File: src/rtl/cc_transi_sequencer.sv
// Timed select sequencer for the transition output mux: on start it walks
// TRANSI1..TRANSI3, each held STEPS frames of STEP_CYCLES clocks, then pulses done.
module cc_transi_sequencer #(
  parameter int SELECTWIDTH = 2,
  parameter int CYCLEWIDTH  = 24,
  parameter int STEP_CYCLES = 12_500_000,
  parameter int STEPWIDTH   = 3,
  parameter int STEPS       = 8
) (
  input  logic                   CC_TRANSEQ_CLOCK_50,
  input  logic                   CC_TRANSEQ_RESET_InLow,
  input  logic                   CC_TRANSEQ_start_In,
  input  logic                   CC_TRANSEQ_abort_In,
  output logic [SELECTWIDTH-1:0] CC_TRANSEQ_select_OutBUS,
  output logic [STEPWIDTH-1:0]   CC_TRANSEQ_step_OutBUS,
  output logic                   CC_TRANSEQ_busy_Out,
  output logic                   CC_TRANSEQ_done_Out
);

  typedef enum logic [2:0] {S_IDLE, S_T1, S_T2, S_T3, S_DONE} state_e;

  localparam logic [CYCLEWIDTH-1:0] CYC_LAST  = CYCLEWIDTH'(STEP_CYCLES - 1);
  localparam logic [STEPWIDTH-1:0]  STEP_LAST = STEPWIDTH'(STEPS - 1);

  state_e                 state_q, state_d;
  logic [CYCLEWIDTH-1:0]  cyc_q, cyc_d;
  logic [STEPWIDTH-1:0]   step_q, step_d;
  logic [SELECTWIDTH-1:0] select_q, select_d;
  logic                   busy_q, busy_d;
  logic                   done_q, done_d;

  always_ff @(posedge CC_TRANSEQ_CLOCK_50 or negedge CC_TRANSEQ_RESET_InLow) begin
    if (!CC_TRANSEQ_RESET_InLow) begin
      state_q  <= S_IDLE;
      cyc_q    <= '0;
      step_q   <= '0;
      select_q <= '0;
      busy_q   <= 1'b0;
      done_q   <= 1'b0;
    end else begin
      state_q  <= state_d;
      cyc_q    <= cyc_d;
      step_q   <= step_d;
      select_q <= select_d;
      busy_q   <= busy_d;
      done_q   <= done_d;
    end
  end

  // Next state and frame counters; abort overrides everything.
  always_comb begin
    state_d = state_q;
    cyc_d   = cyc_q;
    step_d  = step_q;
    if (CC_TRANSEQ_abort_In) begin
      state_d = S_IDLE;
      cyc_d   = '0;
      step_d  = '0;
    end else begin
      case (state_q)
        S_IDLE: begin
          if (CC_TRANSEQ_start_In) begin
            state_d = S_T1;
            cyc_d   = '0;
            step_d  = '0;
          end
        end
        S_T1, S_T2, S_T3: begin
          if (cyc_q == CYC_LAST) begin
            cyc_d = '0;
            if (step_q == STEP_LAST) begin
              step_d = '0;
              case (state_q)
                S_T1:    state_d = S_T2;
                S_T2:    state_d = S_T3;
                default: state_d = S_DONE;
              endcase
            end else begin
              step_d = step_q + STEPWIDTH'(1);
            end
          end else begin
            cyc_d = cyc_q + CYCLEWIDTH'(1);
          end
        end
        default: begin
          state_d = S_IDLE;
          cyc_d   = '0;
          step_d  = '0;
        end
      endcase
    end
  end

  // Outputs are decoded from the upcoming state so they register in step with it.
  always_comb begin
    select_d = '0;
    busy_d   = 1'b0;
    done_d   = 1'b0;
    case (state_d)
      S_T1: begin
        select_d = SELECTWIDTH'(1);
        busy_d   = 1'b1;
      end
      S_T2: begin
        select_d = SELECTWIDTH'(2);
        busy_d   = 1'b1;
      end
      S_T3: begin
        select_d = SELECTWIDTH'(3);
        busy_d   = 1'b1;
      end
      S_DONE:  done_d = 1'b1;
      default: ;
    endcase
  end

  assign CC_TRANSEQ_select_OutBUS = select_q;
  assign CC_TRANSEQ_step_OutBUS   = step_q;
  assign CC_TRANSEQ_busy_Out      = busy_q;
  assign CC_TRANSEQ_done_Out      = done_q;

endmodule

File: config.mk
export PLATFORM = ihp-sg13g2
export DESIGN_NAME = cc_transi_sequencer
export DESIGN_NICKNAME = d
export VERILOG_FILES = /design/src/rtl/cc_transi_sequencer.sv
export SDC_FILE = /design/constraint.sdc
export NUM_CORES = 1
export LEC_CHECK = 0
export BUFFER_PORTS_ARGS = -buffer_cell sg13g2_buf_2
export CAP_MARGIN = 20
export CORE_AREA = 18 18 122 125
export CTS_CLUSTER_DIAMETER = 120
export DETAILED_ROUTE_END_ITERATION = 12
export DIE_AREA = 0 0 140 143
export GPL_TIMING_DRIVEN = 0
export SYNTH_ARGS = -nofsm -noshare
export SYNTH_HDL_FRONTEND = slang
export SYNTH_SLANG_ARGS = --single-unit
File: constraint.sdc
create_clock -name CC_TRANSEQ_CLOCK_50 -period 1.7 [get_ports CC_TRANSEQ_CLOCK_50]
set_input_delay 0.17 -clock CC_TRANSEQ_CLOCK_50 [delete_from_list [all_inputs] [get_ports CC_TRANSEQ_CLOCK_50]]
set_output_delay 0.17 -clock CC_TRANSEQ_CLOCK_50 [all_outputs]
set_load 0.1 [all_outputs]
File: ihp-sg13g2_excerpts/config.mk
# Excerpt of ihp-sg13g2/config.mk
# The design's config.mk overrides what is set with ?=.
export DONT_USE_CELLS += \
sg13g2_lgcp_1 \
sg13g2_sighold \
sg13g2_slgcp_1 \
sg13g2_dfrbp_2
export IO_PLACER_V ?= Metal2
export IO_PLACER_H ?= Metal3
export MIN_ROUTING_LAYER    ?= Metal2
export MAX_ROUTING_LAYER    ?= Metal5
File: ihp-sg13g2_excerpts/tech.lef
# Excerpt of ihp-sg13g2/lef/sg13g2_tech.lef
LAYER Metal1
  TYPE ROUTING ;
  DIRECTION HORIZONTAL ;
  PITCH 0.42 ;
  WIDTH 0.16 ;
END Metal1
LAYER Metal2
  TYPE ROUTING ;
  DIRECTION VERTICAL ;
  PITCH 0.48 ;
  WIDTH 0.20 ;
END Metal2
LAYER Metal3
  TYPE ROUTING ;
  DIRECTION HORIZONTAL ;
  PITCH 0.42 ;
  WIDTH 0.20 ;
END Metal3
LAYER Metal4
  TYPE ROUTING ;
  DIRECTION VERTICAL ;
  PITCH 0.48 ;
  WIDTH 0.20 ;
END Metal4
LAYER Metal5
  TYPE ROUTING ;
  DIRECTION HORIZONTAL ;
  PITCH 0.42 ;
  WIDTH 0.20 ;
END Metal5
# Excerpt of ihp-sg13g2/lef/sg13g2_stdcell.lef
SITE CoreSite
  CLASS CORE ;
  SIZE 0.48 BY 3.78 ;
END CoreSite
File: ihp-sg13g2_excerpts/setRC.tcl
# Excerpt of ihp-sg13g2/setRC.tcl
# kohm/um and pF/um, for estimates until the routed wires are extracted.
set_layer_rc -layer Metal2 -resistance 2.53519E-03 -capacitance 1.69121E-04
set_layer_rc -layer Metal3 -resistance 1.54329E-03 -capacitance 1.82832E-04
set_layer_rc -layer Metal4 -resistance 6.31424E-04 -capacitance 1.66454E-04
set_layer_rc -layer Metal5 -resistance 6.84051E-04 -capacitance 8.57431E-05
set_wire_rc -signal -resistance 2.07259E-03 -capacitance 1.73072E-04
set_wire_rc -clock -resistance 2.48603E-03 -capacitance 1.44812E-04
File: ihp-sg13g2_excerpts/cells.lib
/* An excerpt, not the whole library; the values are those that the flow read. It holds, for a
   selection of cell families, the type with the most instances after synthesis of run 1. Some cells
   of the worst setup path after synthesis of run 1 are included. Delay tables are given for some
   arcs of that path, cut to the rows and columns near its slews and loads. Where several tables fit
   an arc's edges, the slowest sets its delay; tables that set no delay on this path are left out.
   Further tables are examples, with their first few index points only. Other cells, attributes and
   tables are omitted. */
/* ihp-sg13g2/lib/sg13g2_stdcell_typ_1p20V_25C.lib */
library (sg13g2_stdcell_typ_1p20V_25C) {
  delay_model : table_lookup;
  capacitive_load_unit (1,pf);
  leakage_power_unit : "1pW";
  time_unit : "1ns";
  voltage_unit : "1V";
  nom_temperature : 25;
  nom_voltage : 1.2;
  operating_conditions (sg13g2_stdcell_typ_1p20V_25C) {
    process : 1;
    temperature : 25;
    voltage : 1.2;
  }
  lu_table_template (TIMING_DELAY_7x7ds1) {
    variable_1 : input_net_transition;
    variable_2 : total_output_net_capacitance;
  }
  power_lut_template (passive_POWER_7x1ds1) {
    variable_1 : input_transition_time;
  }
  cell (sg13g2_a21oi_1) {
    area : 9.072;
    pin (Y) {
      direction : "output";
      function : "!((A1*A2)+B1)";
      timing () {
        related_pin : "B1";
        timing_sense : negative_unate;
        timing_type : combinational;
        when : "(A1 * !A2)";
        cell_rise (TIMING_DELAY_7x7ds1) {
          index_1 ("0.0186, 0.0966");
          index_2 ("0.001, 0.0234, 0.039");
          values ( \
            "0.0442518, 0.177882, 0.26846", \
            "0.0714742, 0.213119, 0.303945" \
          );
        }
      }
    }
    pin (A1) {
      direction : "input";
      capacitance : 0.00301392;
    }
    pin (A2) {
      direction : "input";
      capacitance : 0.00304949;
    }
    pin (B1) {
      direction : "input";
      capacitance : 0.00287829;
    }
  }
  cell (sg13g2_and2_1) {
    area : 9.072;
    pin (X) {
      direction : "output";
      function : "(A*B)";
      timing () {
        related_pin : "B";
        timing_sense : positive_unate;
        timing_type : combinational;
        cell_rise (TIMING_DELAY_7x7ds1) {
          index_1 ("0.174, 0.3294, 0.6408");
          index_2 ("0.001, 0.0234");
          values ( \
            "0.12286, 0.19369", \
            "0.153264, 0.226618", \
            "0.194895, 0.275986" \
          );
        }
      }
    }
    pin (A) {
      direction : "input";
      capacitance : 0.00254256;
    }
    pin (B) {
      direction : "input";
      capacitance : 0.00253612;
    }
  }
  cell (sg13g2_buf_8) {
    area : 23.5872;
    pin (X) {
      direction : "output";
      function : "A";
      timing () {
        related_pin : "A";
        timing_sense : positive_unate;
        timing_type : combinational;
        cell_fall (TIMING_DELAY_7x7ds1) {
          index_1 ("0.0186, 0.0966");
          index_2 ("0.001, 0.1872");
          values ( \
            "0.0630408, 0.128584", \
            "0.100198, 0.166951" \
          );
        }
      }
    }
    pin (A) {
      direction : "input";
      capacitance : 0.00856578;
    }
  }
  cell (sg13g2_dfrbpq_1) {
    area : 48.9888;
    cell_leakage_power : 510.516;
    pin (Q) {
      direction : "output";
      function : "IQ";
      timing () {
        related_pin : "CLK";
        timing_sense : non_unate;
        timing_type : rising_edge;
        cell_fall (TIMING_DELAY_7x7ds1) {
          index_1 ("0.0186, 0.0966, 0.174");
          index_2 ("0.0648, 0.108, 0.18, 0.3");
          values ( \
            "0.300859, 0.396453, 0.555453, 0.820278", \
            "0.338701, 0.434144, 0.593605, 0.857955", \
            "0.363899, 0.459339, 0.618299, 0.883161" \
          );
        }
      }
    }
    pin (CLK) {
      direction : "input";
      capacitance : 0.00276968;
      internal_power () {
        rise_power (passive_POWER_7x1ds1) {
          index_1 ("0.0186, 0.0966, 0.174");
          values ( \
            "0.0110468, 0.0106605, 0.0106869" \
          );
        }
      }
    }
    pin (D) {
      direction : "input";
      capacitance : 0.00141962;
    }
    pin (RESET_B) {
      direction : "input";
      capacitance : 0.00508666;
    }
    ff (IQ,IQN) {
      clear : "RESET_B'";
      clocked_on : "CLK";
      next_state : "D";
    }
  }
  cell (sg13g2_nand2_1) {
    area : 7.2576;
    cell_leakage_power : 81.2456;
    pin (Y) {
      direction : "output";
      function : "!(A*B)";
    }
    pin (A) {
      direction : "input";
      capacitance : 0.00288593;
    }
    pin (B) {
      direction : "input";
      capacitance : 0.00297812;
    }
  }
  cell (sg13g2_nor2_1) {
    area : 7.2576;
    cell_leakage_power : 82.9235;
    pin (Y) {
      direction : "output";
      function : "!(A+B)";
    }
    pin (A) {
      direction : "input";
      capacitance : 0.00304068;
    }
    pin (B) {
      direction : "input";
      capacitance : 0.00291906;
    }
  }
  cell (sg13g2_nor2_2) {
    area : 10.8864;
    pin (Y) {
      direction : "output";
      function : "!(A+B)";
      timing () {
        related_pin : "A";
        timing_sense : negative_unate;
        timing_type : combinational;
        cell_fall (TIMING_DELAY_7x7ds1) {
          index_1 ("0.0186, 0.0966");
          index_2 ("0.001, 0.0234");
          values ( \
            "0.0236448, 0.0508169", \
            "0.0488899, 0.091966" \
          );
        }
      }
    }
    pin (A) {
      direction : "input";
      capacitance : 0.00580332;
    }
    pin (B) {
      direction : "input";
      capacitance : 0.00560432;
    }
  }
  cell (sg13g2_o21ai_1) {
    area : 9.072;
    cell_leakage_power : 126.64;
    pin (Y) {
      direction : "output";
      function : "!((A1+A2)*B1)";
    }
    pin (A1) {
      direction : "input";
      capacitance : 0.00337155;
    }
    pin (A2) {
      direction : "input";
      capacitance : 0.0033406;
    }
    pin (B1) {
      direction : "input";
      capacitance : 0.00320963;
    }
  }
  cell (sg13g2_or2_2) {
    area : 10.8864;
    pin (X) {
      direction : "output";
      function : "(A+B)";
      timing () {
        related_pin : "A";
        timing_sense : positive_unate;
        timing_type : combinational;
        cell_fall (TIMING_DELAY_7x7ds1) {
          index_1 ("0.0186, 0.0966");
          index_2 ("0.001, 0.0468");
          values ( \
            "0.120569, 0.199018", \
            "0.151225, 0.230196" \
          );
        }
      }
    }
    pin (A) {
      direction : "input";
      capacitance : 0.00245609;
    }
    pin (B) {
      direction : "input";
      capacitance : 0.00228363;
    }
  }
}
The excerpt's cells in the synthesized netlist of run 1
- instances and area (cell ; number ; area of all instances (µm²)):
    dfrbpq_1 ; 31 ; 1518.7
    nor2_1 ; 22 ; 159.7
    nand2_1 ; 17 ; 123.4
    o21ai_1 ; 12 ; 108.9
    a21oi_1 ; 11 ; 99.8
    and2_1 ; 11 ; 99.8
    nor2_2 ; 2 ; 21.8
    or2_2 ; 2 ; 21.8
    buf_8 ; 1 ; 23.6
    other types (19) ; 83 ; 967.1
    all cells ; 192 ; 3144.4

Slew, load and delay along the worst setup path after synthesis of run 1
No wires, ideal clock.
- path type: register -> register
- clock arrival at the launching flip-flop: 0.0000 ns
- arc by arc (cell ; pins ; edges ; slew at the input (ns) ; fanout ; output load (pF) ; cell delay (ns)):
    dfrbpq_1 ; CLK->Q ; rise->fall ; 0.0000 ; 9 ; 0.1218 ; 0.4180
    nor3_1 ; B->Y ; fall->rise ; 0.3727 ; 4 ; 0.0118 ; 0.2573
    and2_1 ; B->X ; rise->rise ; 0.2201 ; 1 ; 0.0027 ; 0.1372
    buf_2 ; A->X ; rise->rise ; 0.0322 ; 10 ; 0.0364 ; 0.1169
    nor2_2 ; A->Y ; rise->fall ; 0.0840 ; 7 ; 0.0204 ; 0.0800
    or2_2 ; A->X ; fall->fall ; 0.0613 ; 3 ; 0.0146 ; 0.1608
    buf_8 ; A->X ; fall->fall ; 0.0505 ; 10 ; 0.0304 ; 0.0887
    a21oi_1 ; B1->Y ; fall->rise ; 0.0279 ; 1 ; 0.0014 ; 0.0500
- data arrival time: 1.3088 ns
- required time: 1.5770 ns
- slack: 0.2681 ns

==> results.json, run 1 <==
{
  "status": "finished clean",
  "p_sw_frac": 0.161,
  "pwr-share-seq": 0.692,
  "initialDrtViolationCount": 84,
  "fin_crit_sh": 0.929,
  "grt_pass1_wl_um": 9500,
  "synth.avg_cell_area_um2": 16.4,
  "diodes": 0,
  "vdd_drop_max_mv": 3.34,
  "dp_hpwl_um": 4140,
  "synth_area_um2": 3140,
  "hold_violations": 0,
  "worstSetupPathType": "reg2reg",
  "fp-row-count": 28,
  "power.switching_mw": 0.231,
  "vias": 1520,
  "antenna_found_initial": 0,
  "combPwrFrac": 0.047,
  "cts_buffers": 9,
  "clock_latency_ns": 0.23,
  "intPower_mw": 1.21,
  "min_to": "CC_TRANSEQ_busy_Out",
  "p_leak_nw": 472,
  "synth_flop_cell": "dfrbpq_1",
  "coreArea_um2": 11000,
  "path_cells": "nand4_1 -> buf_2 -> or3_2 -> nor4_2 -> or2_2 -> buf_8 -> buf_1 -> nor2_1",
  "grt_start_max_net_pins": 9,
  "tightest_slew_ns": 0.388,
  "cts_tree": "done",
  "r2r-start": "cyc_q[3]",
  "arrival_ns": 1.69,
  "final_common_cell": "dfrbpq_1",
  "rsz0062_at_grt": "false",
  "synth_nets": 196,
  "critPathCaptureType": "flop",
  "whs_path_depth": 2,
  "gr-total-overflow": 0,
  "initial_core_util": 0.287,
  "min_from": "CC_TRANSEQ_abort_In",
  "viasPerCell": 6.67,
  "die_w_um": 140,
  "cpPeakStageDelay_ns": 0.25,
  "period_minus_slack_ns": 1.58,
  "clkSinkCount": 31,
  "clk_path_buf_depth": 2,
  "cts-root-buf": "buf_4",
  "firstDrtPassIters": 4,
  "grt.total_usage": 0.0434,
  "timing.setup.tns_ns": 0,
  "synth_warnings": 1,
  "routed_wl_um": 5800,
  "required_ns": 1.81,
  "clock_power_share": 0.260,
  "power.total_mw": 1.44,
  "path_delay_family": "simple AND/OR/NAND/NOR gates",
  "cp_max_fo": 8,
  "gp_congestion": 0.465,
  "die_h_um": 143,
  "setup_violations": 0,
  "r2r-end": "cyc_q[15]",
  "synth-seq-cells": 31,
  "grt_pass1_vias": 1561,
  "reg2regPathDepth": 8,
  "synth_cell_types": 28,
  "timing.fmax_mhz": 633,
  "drc": 0,
  "max-slew-margin-rel": 0.845,
  "final_cell_mix": "dfrbpq_1, nor2_1, nand2_1",
  "fin_ws_ns": 0.120,
  "clock_skew_ns": 0.00378,
  "crit_path_start_kind": "flop",
  "power_density_nw_per_um2": 410,
  "taps": 0,
  "drv_fanout": 0,
  "cp_slowest_cell": "dfrbpq_1",
  "clkTransAtPathRegs_ns": 0.04,
  "syn_inst": 192,
  "syn_to_final_growth_pct": 11.4,
  "whs_ns": 0.0903,
  "ios": 11,
  "nNetsFinal": 233,
  "antenna_left": 0,
  "place_ws_ns": -0.0584,
  "io_buffers": 10,
  "drive_gt1_frac": 0.162,
  "wl_per_cell_um": 25.5,
  "max-cap-violations": 0,
  "yosysSeqAreaShare": 0.483,
  "cp_num_buf_inv": 3,
  "drv_slew": 0,
  "htreeDepth": 3,
  "dieArea_um2": 20000,
  "ff2ff_setup_slack_ns": 0.12,
  "hold_class": "in2reg"
}
-- kinds of logic after synthesis --
group,share of synthesized area
XOR/XNOR,0.0646
buffers and inverters,0.0260
AO/OA/AOI/OAI,0.0744
AND/OR/NAND/NOR,0.335
multiplexers,0.0173
flip-flops,0.483
-- worst max path at each step --
stage / from / endpoint / slack [ns] / cells past startpoint
after global routing: cyc_q[3] / cyc_q[5] / 0.00004 / 8
final: cyc_q[3] / cyc_q[15] / 0.12 / 8
after floorplan: CC_TRANSEQ_select_OutBUS[1] / cyc_q[23] / 0.27 / 7
after global placement: cyc_q[3] / cyc_q[5] / 0.20 / 6
after CTS: CC_TRANSEQ_select_OutBUS[1] / cyc_q[18] / 0.03 / 10
after detailed placement: CC_TRANSEQ_select_OutBUS[1] / cyc_q[18] / -0.06 / 10
-- power by group through the flow --
stage                     clock network [mW]  registers, mW  logic (mW)
after global placement                     0           1.01      0.0595
after global routing                   0.415          0.995      0.0748
after detailed placement                   0           1.01      0.0652
final                                  0.374          0.995      0.0678
after floorplan                            0           1.02      0.0266
after CTS                              0.382          0.995      0.0660
-- flip-flops by register name (all words and copies together) (netlist names) --
name,flops
cyc_q,24
CC_TRANSEQ_done_Out,1
CC_TRANSEQ_busy_Out,1
CC_TRANSEQ_select_OutBUS,1
state_q,1
CC_TRANSEQ_step_OutBUS,3
-- through the flow --
stage	instances	util	area, µm²
2_1_floorplan	192	-	3140
3_3_place_gp	202	0.295	3240
3_5_place_dp	213	0.302	3310
4_1_cts	224	0.316	3470
5_1_grt	228	0.319	3500
6_report	228	0.319	3500
-- worst reg2reg max path: cells and delay by family, from the launching register on --
kind | cells | stage delay, ns
simple gates | 5 | 0.85
buf+inv | 3 | 0.36
flops | 1 | 0.25
-- cell usage after synthesis, types with 2 or more instances --
cell type   n  area [µm²]
o21ai_1    12         109
inv_1       6        32.7
dfrbpq_1   31        1520
nor2_2      2        21.8
or2_2       2        21.8
a21oi_1    11        99.8
or2_1       2        18.1
mux2_1      3        54.4
buf_2       2        18.1
nand4_1    14         152
nor3_1      6        54.4
nor4_1      6        65.3
or3_2       2        29.0
xor2_1     10         145
nand3_1    12         109
nor4_2      4        87.1
and3_1      2        25.4
and4_1      2        29.0
nor2_1     22         160
nand2_1    17         123
a21o_1      2        25.4
xnor2_1     4        58.1
and2_1     11        99.8
nand3b_1    3        38.1
-- cell type report --
class | count | area [µm²]
Clock buffer | 9 | 131
Sequential cell | 31 | 1520
Timing Repair Buffer | 26 | 212
Multi-Input combinational cell | 151 | 1550
Fill cell | 756 | 7470
Clock inverter | 1 | 5.44
Buffer | 4 | 49.0
Inverter | 6 | 32.7
-- repair_timing --
| item | in CTS | in global routing |
|---|---|---|
| pin swaps | 1 | 2 |
| setup buffers | 1 | 4 |
| gates resized for setup | 1 | 3 |
| hold buffers | 0 | 0 |
| setup endpoints to repair | 8 | 8 |
-- metal layers --
layer	global-route usage	wire length [µm]
Metal2	0.107	2980
Metal3	0.0711	2620
Metal4	0.000723	201
Metal5	0	0
Note: power is estimated with default switching activity, not from simulation.
==> inputs of run 2 (changes only) <==
- ABC_AREA: unset -> 1
- CORE_AREA: 18 18 122 125 -> 18 18 119 122
- DIE_AREA: 0 0 140 143 -> 0 0 137 140
- clock period: 1.7 -> 1.9 ns (I/O delays scaled with it)
==> results.json, run 2 <==
{
  "viasPerCell": 6.18,
  "fin_ws_ns": 0.249,
  "critPathCaptureType": "flop",
  "dp_cells": 221,
  "drv_slew": 0,
  "drc": 0,
  "place_area_um2": 3140,
  "synth-seq-cells": 31,
  "synth_area_um2": 2990,
  "io_buffers": 10,
  "cp_slowest_cell": "buf_1",
  "path_common_cell": "inv_1",
  "fp-row-count": 27,
  "clkTransAtPathRegs_ns": 0.04,
  "clk_path_buf_depth": 2,
  "max-slew-margin-rel": 0.829,
  "arrival_ns": 1.75,
  "synth.avg_cell_area_um2": 14.7,
  "grt_start_max_net_pins": 9,
  "syn_to_final_growth_pct": 9.27,
  "fin_crit_sh": 0.869,
  "drive_gt1_frac": 0.143,
  "clkSinkCount": 31,
  "hold_violations": 0,
  "hold_buffers": 0,
  "cts_resized": 0,
  "period_minus_slack_ns": 1.65,
  "drv_fanout": 0,
  "p_leak_nw": 443,
  "cts-root-buf": "buf_4",
  "largest_register": "cyc_q",
  "place_ws_ns": 0.193,
  "timing.setup.tns_ns": 0,
  "synth_cell_types": 22,
  "ios": 11,
  "cp_num_buf_inv": 5,
  "synth_warnings": 1,
  "whs_ns": 0.164,
  "syn_inst": 204,
  "initialDrtViolationCount": 68,
  "routed_wl_um": 5120,
  "yosysTopAreaCell": "dfrbpq_1",
  "design_area_um2": 3270,
  "power.total_mw": 1.30,
  "antenna_found_initial": 0,
  "path_cells": "inv_1 -> nand2_1 -> nor2_2 -> buf_1 -> inv_1 -> nor2_1 -> nor2_2 -> buf_1 -> inv_1 -> o21ai_1 -> and3_1",
  "setup_violations": 0,
  "cpPeakStageDelay_ns": 0.20,
  "power_density_nw_per_um2": 397,
  "taps": 0,
  "timing.fmax_mhz": 606,
  "utilization": 0.320,
  "max-cap-violations": 0,
  "clock_latency_ns": 0.22,
  "grt_pass1_wl_um": 8700,
  "coreArea_um2": 10200,
  "synth_nets": 208,
  "rsz0062_at_grt": "false",
  "cp_max_fo": 8,
  "htreeDepth": 3,
  "die_w_um": 137,
  "synth_flop_cell": "dfrbpq_1",
  "antenna_left": 0,
  "path_delay_family": "buffers and inverters",
  "gp_congestion": 0.455,
  "nNetsFinal": 236,
  "vias": 1427,
  "grt.total_usage": 0.0408,
  "vdd_drop_max_mv": 5.14,
  "cts_tree": "done",
  "clock_skew_ns": 0.00291,
  "diodes": 0,
  "largest_reg_flops": 24,
  "ff2ff_setup_slack_ns": 0.25,
  "yosys.area.top_type_share": 0.507,
  "cts_setup_buffers": 0,
  "tightest_slew_ns": 0.428,
  "yosysSeqAreaShare": 0.507,
  "nFillCells": 689,
  "required_ns": 2.00,
  "die_h_um": 140,
  "final_cells": 231,
  "final_common_cell": "dfrbpq_1",
  "synthTopCellsByArea": "dfrbpq_1, nor2_1, nand2_1",
  "synthTopCellsByCount": "dfrbpq_1, inv_1, nor2_1",
  "crit_path_start_kind": "flop",
  "dieArea_um2": 19200,
  "initial_core_util": 0.292,
  "firstDrtPassIters": 4,
  "dp_hpwl_um": 3960,
  "status": "finished clean",
  "wl_per_cell_um": 22.1,
  "cts_buffers": 9,
  "final_cell_mix": "dfrbpq_1, inv_1, nor2_1",
  "gr-total-overflow": 0,
  "synth_most_common_cell": "dfrbpq_1",
  "hold_class": "in2async",
  "worstSetupPathType": "reg2reg",
  "grt_pass1_vias": 1472
}
==> run 2: cell types whose count changed after synthesis, moves of 6 or more <==
cell,delta
nor3_1,+11
nand4_1,-10
and2_1,-9
nand2_1,+6
nand2b_1,+6
xor2_1,-10
inv_1,+20
==> run 2: logic make-up (layout without fill, tap and decap cells) <==
kind of cell,count (synthesis),after routing,share of synthesized area
buffers and inverters,28,55,0.0521
and+or+nand+nor,117,117,0.355
DFF,31,31,0.507
AOI/OAI and AO/OA,28,28,0.0854
==> run 2: cell type report <==
type | instances | area [µm²] | area share
plain buffers | 1 | 7.26 | 0.00222
flip-flops and latches | 31 | 1520 | 0.464
repair buffers | 17 | 142 | 0.0433
clock inverters | 1 | 5.44 | 0.00166
inverters | 27 | 149 | 0.0455
clock buffers | 9 | 131 | 0.0399
multi-input cells | 145 | 1320 | 0.403
==> run 2: worst paths after layout <==
kind                                                from                   endpoint  depth (start not counted)
min in group CC_TRANSEQ_CLOCK_50     CC_TRANSEQ_start_In                 state_q[0]                          3
min                               CC_TRANSEQ_RESET_InLow                   cyc_q[9]                          1
max                                  CC_TRANSEQ_done_Out  CC_TRANSEQ_step_OutBUS[2]                         11
min reg2reg                                     cyc_q[3]                   cyc_q[3]                          2
max in group asynchronous         CC_TRANSEQ_RESET_InLow                  cyc_q[15]                          3
max reg2reg                          CC_TRANSEQ_done_Out  CC_TRANSEQ_step_OutBUS[2]                         11
==> run 2: where the power goes <==
group	internal, mW	switching (mW)	total (mW)
logic	0.0186	0.0469	0.0655
clock network	0.174	0.150	0.325
registers	0.901	0.00858	0.910
==> run 2: routing by layer <==
| layer | vias to the layer above | part of all wire | global-route usage | wire length [µm] |
|---|---|---|---|---|
| Metal4 | 0 | 0.029 | 0.00124 | 148 |
| Metal1 | 763 | - | - | - |
| Metal5 | - | 0 | 0 | 0 |
| Metal2 | 635 | 0.52 | 0.0999 | 2670 |
| Metal3 | 29 | 0.45 | 0.0667 | 2300 |
==> run 2: worst register-to-register path, stage delays in order (launching register included) <==
cell and delay (ns):
dfrbpq_1 0.19, inv_1 0.05, nand2_1 0.14, nor2_2 0.13, buf_1 0.20, inv_1 0.09, nor2_1 0.17, nor2_2 0.08
buf_1 0.17, inv_1 0.15, o21ai_1 0.08, and3_1 0.08
